**config.mk**
```make
export PLATFORM = asap7
export DESIGN_NAME = lcd_reader
export DESIGN_NICKNAME = d
export VERILOG_FILES = /design/src/rtl/lcd_pkg.sv /design/src/rtl/lcd_reader.sv
export SDC_FILE = /design/constraint.sdc
export NUM_CORES = 1
export LEC_CHECK = 0
export BUFFER_PORTS_ARGS = -buffer_cell BUFx2_ASAP7_75t_R
export CAP_MARGIN = 0
export CORE_MARGIN = 2
export CORE_UTILIZATION = 48
export CORNER = BC
export DETAILED_ROUTE_END_ITERATION = 7
export HOLD_SLACK_MARGIN = 2.0
export PLACE_DENSITY = 0.69
export SLEW_MARGIN = 25
export SYNTH_ARGS = -nofsm -noshare
export SYNTH_HDL_FRONTEND = slang
export SYNTH_SLANG_ARGS = --single-unit
export TNS_END_PERCENT = 1
```
**constraint.sdc**
```tcl
# times in ps, capacitances in fF
create_clock -name clock_50 -period 494 [get_ports clock_50]
set_clock_uncertainty 15 [all_clocks]
set_input_delay 24.7 -clock clock_50 [delete_from_list [all_inputs] [get_ports clock_50]]
set_output_delay 24.7 -clock clock_50 [all_outputs]
set_load 1 [all_outputs]
```
**src/rtl/lcd_pkg.sv**
```systemverilog
// ---------------------------------------------------------------------------
// lcd_pkg -- definitions shared by the LCD reader and the LCD writer.
//
// Holds the bus-access FSM state encoding (both engines walk the same
// SETUP / EN_HIGH / HOLD / RECOVER sequence) and the default bus timing
// in clock_50 cycles.
// ---------------------------------------------------------------------------
package lcd_pkg;

  // Bus-access FSM states
  localparam logic [2:0] ST_IDLE    = 3'd0;
  localparam logic [2:0] ST_SETUP   = 3'd1;
  localparam logic [2:0] ST_EN_HIGH = 3'd2;
  localparam logic [2:0] ST_HOLD    = 3'd3;
  localparam logic [2:0] ST_RECOVER = 3'd4;

  // Default bus timing, in clock_50 cycles
  localparam int DEF_T_SETUP   = 3;
  localparam int DEF_T_EN      = 25;
  localparam int DEF_T_HOLD    = 2;
  localparam int DEF_T_RECOVER = 30;

  // Default maximum number of busy-flag reads in one poll request
  localparam int DEF_POLL_MAX  = 1000;

endpackage

```
**src/rtl/lcd_reader.sv**
```systemverilog
// ---------------------------------------------------------------------------
// lcd_reader -- read engine for an HD44780-style character LCD.
//
// A request in IDLE starts one read cycle on the LCD bus: RS/RW settle, EN
// pulses high, the data bus is sampled on the last EN cycle, then RS/RW are
// held and the bus recovers. With rs_sel=0 and wait_bf=1 the engine keeps
// re-reading the status register until BF=0 or POLL_MAX reads were made.
//
// Ports
//   clock_50      in   clock, rising edge
//   reset_n       in   asynchronous active-low reset
//   req           in   start a read (only honoured while ready=1)
//   rs_sel        in   0: busy-flag/address read, 1: DDRAM/CGRAM data read
//   wait_bf       in   with rs_sel=0, poll until BF=0
//   LCD_DATA_IN   in   [7:0] sampled LCD data bus
//   ready         out  engine idle, accepts req
//   valid         out  one-cycle pulse: result outputs are valid
//   rd_data       out  [7:0] last byte read
//   busy_flag     out  BF of the last status read
//   addr_counter  out  [6:0] address counter of the last status read
//   timeout       out  poll limit reached with BF still set
//   bus_own       out  this block drives the LCD pins
//   LCD_RW, LCD_RS, LCD_EN  out  LCD control pins
// ---------------------------------------------------------------------------
module lcd_reader
  import lcd_pkg::*;
#(
  parameter int T_SETUP   = DEF_T_SETUP,
  parameter int T_EN      = DEF_T_EN,
  parameter int T_HOLD    = DEF_T_HOLD,
  parameter int T_RECOVER = DEF_T_RECOVER,
  parameter int POLL_MAX  = DEF_POLL_MAX
) (
  input  logic       clock_50,
  input  logic       reset_n,
  input  logic       req,
  input  logic       rs_sel,
  input  logic       wait_bf,
  input  logic [7:0] LCD_DATA_IN,
  output logic       ready,
  output logic       valid,
  output logic [7:0] rd_data,
  output logic       busy_flag,
  output logic [6:0] addr_counter,
  output logic       timeout,
  output logic       bus_own,
  output logic       LCD_RW,
  output logic       LCD_RS,
  output logic       LCD_EN
);

  localparam int CW = 16;
  localparam int PW = $clog2(POLL_MAX + 1);

  logic [2:0]    state, next_state;
  logic [CW-1:0] cnt, next_cnt;
  logic [PW-1:0] poll_cnt;
  logic          rs_q, wait_q, repoll;
  logic          cnt_zero, sample, limit_hit, terminate;
  logic          next_rs, next_access;

  assign cnt_zero  = (cnt == '0);
  assign sample    = (state == ST_EN_HIGH) && cnt_zero;
  // poll_cnt counts finished non-terminating reads, so the read in flight
  // is number poll_cnt+1
  assign limit_hit = (int'(poll_cnt) + 1) >= POLL_MAX;
  assign terminate = !wait_q || rs_q || !LCD_DATA_IN[7] || limit_hit;

  // rs_sel is latched on the accepting edge, so the pin value for the first
  // SETUP cycle has to come straight from the input
  assign next_rs     = (state == ST_IDLE) ? rs_sel : rs_q;
  assign next_access = (next_state == ST_SETUP) || (next_state == ST_EN_HIGH) ||
                       (next_state == ST_HOLD);

  // One shared down-counter times every phase; it is reloaded on each
  // phase change and otherwise counts down to zero.
  always_comb begin
    next_state = state;
    next_cnt   = cnt_zero ? cnt : cnt - 1'b1;
    case (state)
      ST_IDLE: begin
        if (req) begin
          next_state = ST_SETUP;
          next_cnt   = CW'(T_SETUP - 1);
        end
      end
      ST_SETUP: begin
        if (cnt_zero) begin
          next_state = ST_EN_HIGH;
          next_cnt   = CW'(T_EN - 1);
        end
      end
      ST_EN_HIGH: begin
        if (cnt_zero) begin
          next_state = ST_HOLD;
          next_cnt   = CW'(T_HOLD - 1);
        end
      end
      ST_HOLD: begin
        if (cnt_zero) begin
          next_state = ST_RECOVER;
          next_cnt   = CW'(T_RECOVER - 1);
        end
      end
      ST_RECOVER: begin
        if (cnt_zero) begin
          next_state = repoll ? ST_SETUP : ST_IDLE;
          next_cnt   = repoll ? CW'(T_SETUP - 1) : '0;
        end
      end
      default: begin
        next_state = ST_IDLE;
        next_cnt   = '0;
      end
    endcase
  end

  // Pin outputs are registered from the next-state decode so they are
  // glitch-free yet line up with the state register.
  always_ff @(posedge clock_50 or negedge reset_n) begin
    if (!reset_n) begin
      state        <= ST_IDLE;
      cnt          <= '0;
      rs_q         <= 1'b0;
      wait_q       <= 1'b0;
      repoll       <= 1'b0;
      poll_cnt     <= '0;
      ready        <= 1'b0;
      valid        <= 1'b0;
      rd_data      <= '0;
      busy_flag    <= 1'b0;
      addr_counter <= '0;
      timeout      <= 1'b0;
      bus_own      <= 1'b0;
      LCD_RW       <= 1'b0;
      LCD_RS       <= 1'b0;
      LCD_EN       <= 1'b0;
    end else begin
      state   <= next_state;
      cnt     <= next_cnt;
      ready   <= (next_state == ST_IDLE);
      bus_own <= next_access;
      LCD_RW  <= next_access;
      LCD_RS  <= next_access && next_rs;
      LCD_EN  <= (next_state == ST_EN_HIGH);
      valid   <= 1'b0;

      if (state == ST_IDLE && req) begin
        rs_q     <= rs_sel;
        wait_q   <= wait_bf;
        poll_cnt <= '0;
        repoll   <= 1'b0;
      end

      // Results only move on a terminating read; intermediate polls are
      // invisible outside apart from the extra EN pulses.
      if (sample) begin
        if (terminate) begin
          valid   <= 1'b1;
          repoll  <= 1'b0;
          rd_data <= LCD_DATA_IN;
          timeout <= wait_q && !rs_q && LCD_DATA_IN[7] && limit_hit;
          if (!rs_q) begin
            busy_flag    <= LCD_DATA_IN[7];
            addr_counter <= LCD_DATA_IN[6:0];
          end
        end else begin
          repoll   <= 1'b1;
          poll_cnt <= poll_cnt + 1'b1;
        end
      end
    end
  end

endmodule

```
==> results of run 1 <==
==> per-stage QoR <==
| stage | area, µm² | utilization | hold slack, ps | total power [W] |
|---|---|---|---|---|
| after floorplan | 48.3 | - | -7.20 | 0.000492 |
| after global placement | 50.7 | 0.552 | 26.2 | 0.000514 |
| after detailed placement | 50.7 | 0.552 | 25.7 | 0.000517 |
| after CTS | 53.3 | 0.581 | 2.07 | 0.000601 |
| after global routing | 53.4 | 0.582 | 2.77 | 0.000623 |
| final | 53.4 | 0.582 | 5.77 | 0.000599 |
==> power groups by stage <==
| stage | registers (W) | clock network (W) | logic [W] |
|---|---|---|---|
| floorplan | 0.000241 | 0 | 0.000251 |
| global placement | 0.000256 | 0 | 0.000259 |
| detailed placement | 0.000256 | 0 | 0.000261 |
| CTS | 0.000252 | 0.0000775 | 0.000272 |
| global route | 0.000256 | 0.0000820 | 0.000285 |
| finish | 0.000252 | 0.0000757 | 0.000272 |
==> layout make-up <==
class / instances / share of cell area
Clock inverter: 3 / 0.00519
Clock buffer: 5 / 0.00682
Timing Repair Buffer: 64 / 0.0873
Sequential cell: 54 / 0.383
Multi-Input combinational cell: 204 / 0.401
Tap cell: 70 / 0.0382
Inverter: 41 / 0.0336
Tie cell: 54 / 0.0442
==> routing by layer <==
metal / vias to the layer above / wire, µm / GRT usage
M7: - / 0 / 0
M6: 0 / 0 / 0
M5: 0 / 24 / 0.0143
M4: 31 / 66 / 0.0125
M3: 160 / 446 / 0.116
M2: 1799 / 335 / 0.124
M1: 1241 / - / -
==> worst reg2reg max path, stage delays in order, from the launching register on <==
cell,delay (ps)
DFFASRHQNx1,59
AND5x2,37
AND4x1,70
AND3x1,59
AO21x1,22
OA21x2,16
BUFx2,12
==> kinds of logic after synthesis <==
group,share of synthesized area
compound gates,0.178
xor+xnor,0.0314
buf+inv,0.0869
flops,0.445
other cells,0.000952
simple gates,0.257
==> worst min path at each step <==
stage	end	slack [ps]	cells after the start
finish	LCD_RS	6	4
global route	LCD_RS	3	4
CTS	rd_data[7]	2	4
detailed placement	rd_data[1]	26	2
global placement	rd_data[2]	26	2
floorplan	LCD_EN	-7	0
==> placed cells by master (no fill, tap or decap), types with 4 or more instances in the layout <==
cell type / n
AND4x1: 4
OR3x1: 15
AOI21x1: 4
NAND2x1: 22
AND3x1: 20
AOI211x1: 4
OAI21x1: 7
INVx1: 41
OA21x2: 10
XNOR2x2: 9
OR5x1: 5
AND2x2: 18
TIEHIx1: 54
OR2x2: 6
AO221x1: 8
AO21x1: 31
NOR2x1: 12
OR4x1: 4
OA211x2: 4
DFFASRHQNx1: 54
BUFx2: 69
AND4x2: 4
==> state kept, by name, indices dropped and copies added, names as in the netlist <==
name and flops:
LCD_EN 1, LCD_RS 1, LCD_RW 1, addr_counter 7, busy_flag 1, cnt 16, poll_cnt 10, rd_data 8
ready 1, repoll 1, rs_q 1, state 3, timeout 1, valid 1, wait_q 1
==> flow_metrics.env, run 1 <==
export IMPL_status="complete, no violations"
export IMPL_initial_core_util=0.500
export IMPL_switching_share=0.387
export IMPL_worst_pin_slew_ps=177
export IMPL_num_fill_cells=495
export IMPL_drive_above_1_share=0.315
export IMPL_track_usage=0.0551
export IMPL_p_per_area_nw_per_um2=11200
export IMPL_dr_total_vias=3231
export IMPL_synth_top_area_frac=0.445
export IMPL_vias_per_cell=6.53
export IMPL_yosys_top_cells_count="DFFASRHQNx1 (54), INVx1 (41), AO21x1 (31), NAND2x1 (22), AND3x1 (20)"
export IMPL_place_ws_ps=212
export IMPL_critical_path_required_ps=513
export IMPL_cts_root_buffer="BUFx2"
export IMPL_arrival_ps=320
export IMPL_p_comb_frac=0.453
export IMPL_synth_cell_types=37
export IMPL_cap_violations=0
export IMPL_timing_fmax_ghz=3.33
export IMPL_post_drt_wl_per_cell_um=1.76
export IMPL_grt_pass1_vias=2903
export IMPL_critPathLaunch="cnt[2]"
export IMPL_path_buf_inv=1
export IMPL_cts_tree="done"
export IMPL_cts_buffer_depth=2
export IMPL_final_antenna_net_count=0
export IMPL_synth_seq_area_share=0.445
export IMPL_place_congestion=0.557
export IMPL_netlist_area_um2=46.0
export IMPL_antennaDiodeCount=0
export IMPL_fin_tns_setup_ps=0
export IMPL_clk_latency_ps=45
export IMPL_yosys_warnings=1
export IMPL_cts_hold_buffers=28
export IMPL_cts_made_buffers=5
export IMPL_final_nets=437
export IMPL_intPower_w=0.000367
export IMPL_coreArea_um2=91.9
export IMPL_irDropWorstVdd_v=0.00261
export IMPL_ctsResizeCount=0
export IMPL_ctsHtreeMaxLevel=2
export IMPL_hpwl_um=620
export IMPL_multi_input_area_um2=21.4
export IMPL_syn_to_final_growth_pct=16.2
export IMPL_worstSetupStartpointType="flip-flop"
export IMPL_synth_main_ff_cell="DFFASRHQNx1"
export IMPL_rsz0062_at_grt="no"
export IMPL_setup_ws_ps=194
export IMPL_regArea_um2=20.5
export IMPL_relSlewSlack=0.446
export IMPL_min_period_over_period=0.608
export IMPL_clkSinkCount=54
export IMPL_rrSetupSlack_ps=194
export IMPL_yosys_area_top_type="DFFASRHQNx1"
export IMPL_leakage_nw=27.4
export IMPL_grt_pass1_wl_mm=1.42
export IMPL_synth_most_common_cell="DFFASRHQNx1"
export IMPL_crit_path_end="addr_counter[0]"
export IMPL_totalWireLength_um=872
export IMPL_drt_pre_antenna_iters=4
export IMPL_async_flop_share=1.00
export IMPL_overflow=0
export IMPL_drc=0
export IMPL_rows=35
export IMPL_grt_max_degree=55
export IMPL_layout_min_cycle_time_ps=300
export IMPL_path_max_fanout=19
export IMPL_clkPwrFrac=0.126
export IMPL_io_pins=36
export IMPL_setup_viol=0
export IMPL_dieArea_um2=190
export IMPL_reg2reg_depth=6
export IMPL_stdcell_count=495
export IMPL_final_max_slew_violation_count=0
export IMPL_reg2reg_from="cnt[2]"
export IMPL_critical_path_max_stage_delay_ps=70
export IMPL_slowest_stage="AND4x1"
export IMPL_cts_setup_buffers=0
export IMPL_port_buffers=35
export IMPL_critPathKind="flip-flop to flip-flop"
export IMPL_hp_class="input port to flip-flop"
export IMPL_drt_iter0_drc=113
export IMPL_cp_end_kind="flip-flop"
export IMPL_p_sw_w=0.000232
export IMPL_synth_seq_cells=54
export IMPL_place_inst=458
export IMPL_synth_cells=321
export IMPL_critical_path_cell_chain="AND5x2 > AND4x1 > AND3x1 > AO21x1 > OA21x2 > BUFx2"
export IMPL_fp_dieH_um=13.8
export IMPL_synth_area_leaders="DFFASRHQNx1 (45%), AO21x1 (5.9%), NAND2x1 (4.2%)"
export IMPL_path_clk_slew_ps=38
export IMPL_min_from="rs_sel"
export IMPL_seqPwrFrac=0.421
export IMPL_die_w_um=13.8
export IMPL_reg2reg_to="addr_counter[0]"
export IMPL_finalHoldViolCount=0
export IMPL_cp_top_family="simple AND/OR/NAND/NOR gates"
export IMPL_avgSynthCellArea_um2=0.143
export IMPL_path_depth=6
(Power assumes the default switching activity.)
==> inputs of run 2 (changes only) <==
--- a/config.mk
+++ b/config.mk
@@ -12,7 +12,7 @@
 export CORNER = BC
 export DETAILED_ROUTE_END_ITERATION = 7
 export HOLD_SLACK_MARGIN = 2.0
-export PLACE_DENSITY = 0.69
+export PLACE_DENSITY = 0.71
 export SLEW_MARGIN = 25
 export SYNTH_ARGS = -nofsm -noshare
 export SYNTH_HDL_FRONTEND = slang
==> constraint.sdc (replaced) <==
# times in ps, capacitances in fF
create_clock -name clock_50 -period 260 [get_ports clock_50]
set_clock_uncertainty 15 [all_clocks]
set_input_delay 13 -clock clock_50 [delete_from_list [all_inputs] [get_ports clock_50]]
set_output_delay 13 -clock clock_50 [all_outputs]
set_load 1 [all_outputs]
==> run 2 against run 1 <==
  * Power is 98% higher
  * Maximum frequency is 21% higher
  * Flip-flop and latch count stayed put
  * Worst setup slack worse by 180 ps
  * Cell count is 6.9% higher
  * Non-clock buffer count is 34 higher
  * Register-to-register slack worse by 180 ps
  * Largest cell class unchanged
==> flow_metrics.env, run 2 (synthesized netlist as in run 1, its figures left out) <==
export IMPL_worst_pin_slew_ps=147
export IMPL_rows=35
export IMPL_dieArea_um2=190
export IMPL_wl_m4_um=68
export IMPL_grt_pass1_wl_mm=1.49
export IMPL_cts_tree="done"
export IMPL_seqPwrFrac=0.388
export IMPL_io_pins=36
export IMPL_cap_violations=0
export IMPL_port_buffers=35
export IMPL_reg2reg_depth=6
export IMPL_drt_pre_antenna_iters=4
export IMPL_leakage_nw=30.3
export IMPL_stdcell_count=529
export IMPL_min_period_over_period=0.959
export IMPL_antennaDiodeCount=0
export IMPL_intPower_w=0.000733
export IMPL_clkPwrFrac=0.124
export IMPL_post_drt_wl_per_cell_um=1.72
export IMPL_rsz0062_at_grt="no"
export IMPL_ctsHtreeMaxLevel=2
export IMPL_reg2reg_to="rd_data[2]"
export IMPL_relSlewSlack=0.540
export IMPL_totalWireLength_um=910
export IMPL_path_max_fanout=19
export IMPL_initial_core_util=0.500
export IMPL_critical_path_required_ps=279
export IMPL_final_max_slew_violation_count=0
export IMPL_drc=0
export IMPL_grt_max_degree=47
export IMPL_reg2reg_from="cnt[0]"
export IMPL_rrSetupSlack_ps=11
export IMPL_fin_tns_setup_ps=0
export IMPL_drt_iter0_drc=126
export IMPL_track_usage=0.0579
export IMPL_arrival_ps=268
export IMPL_cts_root_buffer="BUFx2"
export IMPL_drive_above_1_share=0.368
export IMPL_finalHoldViolCount=0
export IMPL_layout_common_cells="BUFx2 (87), DFFASRHQNx1 (54), TIEHIx1 (54), INVx1 (41), AO21x1 (31)"
export IMPL_final_antenna_net_count=0
export IMPL_clk_latency_ps=45
export IMPL_die_w_um=13.8
export IMPL_cts_made_buffers=5
export IMPL_critPathLaunch="cnt[0]"
export IMPL_crit_path_end="rd_data[2]"
export IMPL_dr_total_vias=3359
export IMPL_p_sw_w=0.000455
export IMPL_timing_fmax_ghz=4.01
export IMPL_clkSinkCount=54
export IMPL_largest_register_ffs=16
export IMPL_mostFrequentLayoutCell="BUFx2"
export IMPL_critPathKind="flip-flop to flip-flop"
export IMPL_topRoutingLayerUsed="M5"
export IMPL_wl_m3_um=469
export IMPL_switching_share=0.383
export IMPL_path_clk_slew_ps=38
export IMPL_hp_class="input port to async pin"
export IMPL_p_per_area_nw_per_um2=21100
export IMPL_final_nets=471
export IMPL_p_comb_frac=0.488
export IMPL_setup_viol=0
export IMPL_top_register="cnt"
export IMPL_hpwl_um=622
export IMPL_layout_min_cycle_time_ps=249
export IMPL_worstSetupStartpointType="flip-flop"
export IMPL_cts_buffer_depth=2
export IMPL_grt_pass1_vias=3047
export IMPL_reg_top3="cnt (16), poll_cnt (10), rd_data (8)"
export IMPL_status="complete, no violations"
export IMPL_drt_m2_wl_um=346
export IMPL_coreArea_um2=91.9
export IMPL_irDropWorstVdd_v=0.00615
export IMPL_overflow=0
export IMPL_cp_end_kind="flip-flop"
export IMPL_place_congestion=0.567
export IMPL_syn_to_final_growth_pct=22.8
export IMPL_place_inst=474
export IMPL_vias_per_cell=6.35
export IMPL_fp_dieH_um=13.8
run 2: repair_timing:
action | 4_1_cts | 5_1_grt
hold buffers | 47 | 0
resized for setup | 0 | 1
setup buffers | 0 | 0
setup endpoints to repair | 0 | 1
hold endpoints to repair | 85 | 0
run 2: how the worst min path moves through the flow:
stage / start / end / slack [ps] / cells past startpoint
2_1_floorplan: reset_n / LCD_EN / -19 / 0
3_3_place_gp: LCD_DATA_IN[2] / rd_data[2] / 14 / 2
3_5_place_dp: LCD_DATA_IN[5] / rd_data[5] / 14 / 2
4_1_cts: reset_n / LCD_RS / 5 / 6
5_1_grt: rs_sel / LCD_RS / 4 / 5
6_report: reset_n / LCD_RW / 6 / 6
run 2: cell type report:
type | count | area, µm²
clock buffer | 5 | 0.365
clock inverter | 3 | 0.496
fill | 507 | 35.4
inverter | 41 | 1.79
multi-input combinational | 204 | 21.5
sequential | 54 | 20.5
tap | 70 | 2.04
tie | 54 | 2.36
timing repair buffer | 98 | 7.44
run 2: layer usage:
metal | GRT usage | vias to the layer above
M1 | - | 1309
M2 | 0.133 | 1833
M3 | 0.120 | 190
M4 | 0.0135 | 27
M5 | 0.0132 | 0
M6 | 0 | 0
M7 | 0 | -
run 2: power groups by stage:
stage / Combinational (W) / Sequential, W / Clock [W]
3_3_place_gp: 0.000547 / 0.000467 / 0
2_1_floorplan: 0.000477 / 0.000458 / 0
6_report: 0.000580 / 0.000461 / 0.000147
4_1_cts: 0.000580 / 0.000461 / 0.000149
5_1_grt: 0.000608 / 0.000468 / 0.000159
3_5_place_dp: 0.000552 / 0.000469 / 0
run 2: metrics by stage:
step	power, W	utilization	hold slack, ps	worst slack [ps]	area (µm²)
after CTS	0.00119	0.614	4.86	2.57	56.4
after global placement	0.00101	0.567	14.4	16.6	52.1
final	0.00119	0.614	5.97	10.7	56.4
after floorplan	0.000935	-	-18.9	31.3	48.3
after detailed placement	0.00102	0.567	14.5	14.1	52.1
after global routing	0.00124	0.614	3.58	5.48	56.4
run 2: worst max-delay path: stages, from the launching register on:
cell	delay (ps)
DFFASRHQNx1	56
AND5x2	36
AND4x1	26
BUFx6f	20
OA211x2	45
AO21x1	21
BUFx2	14
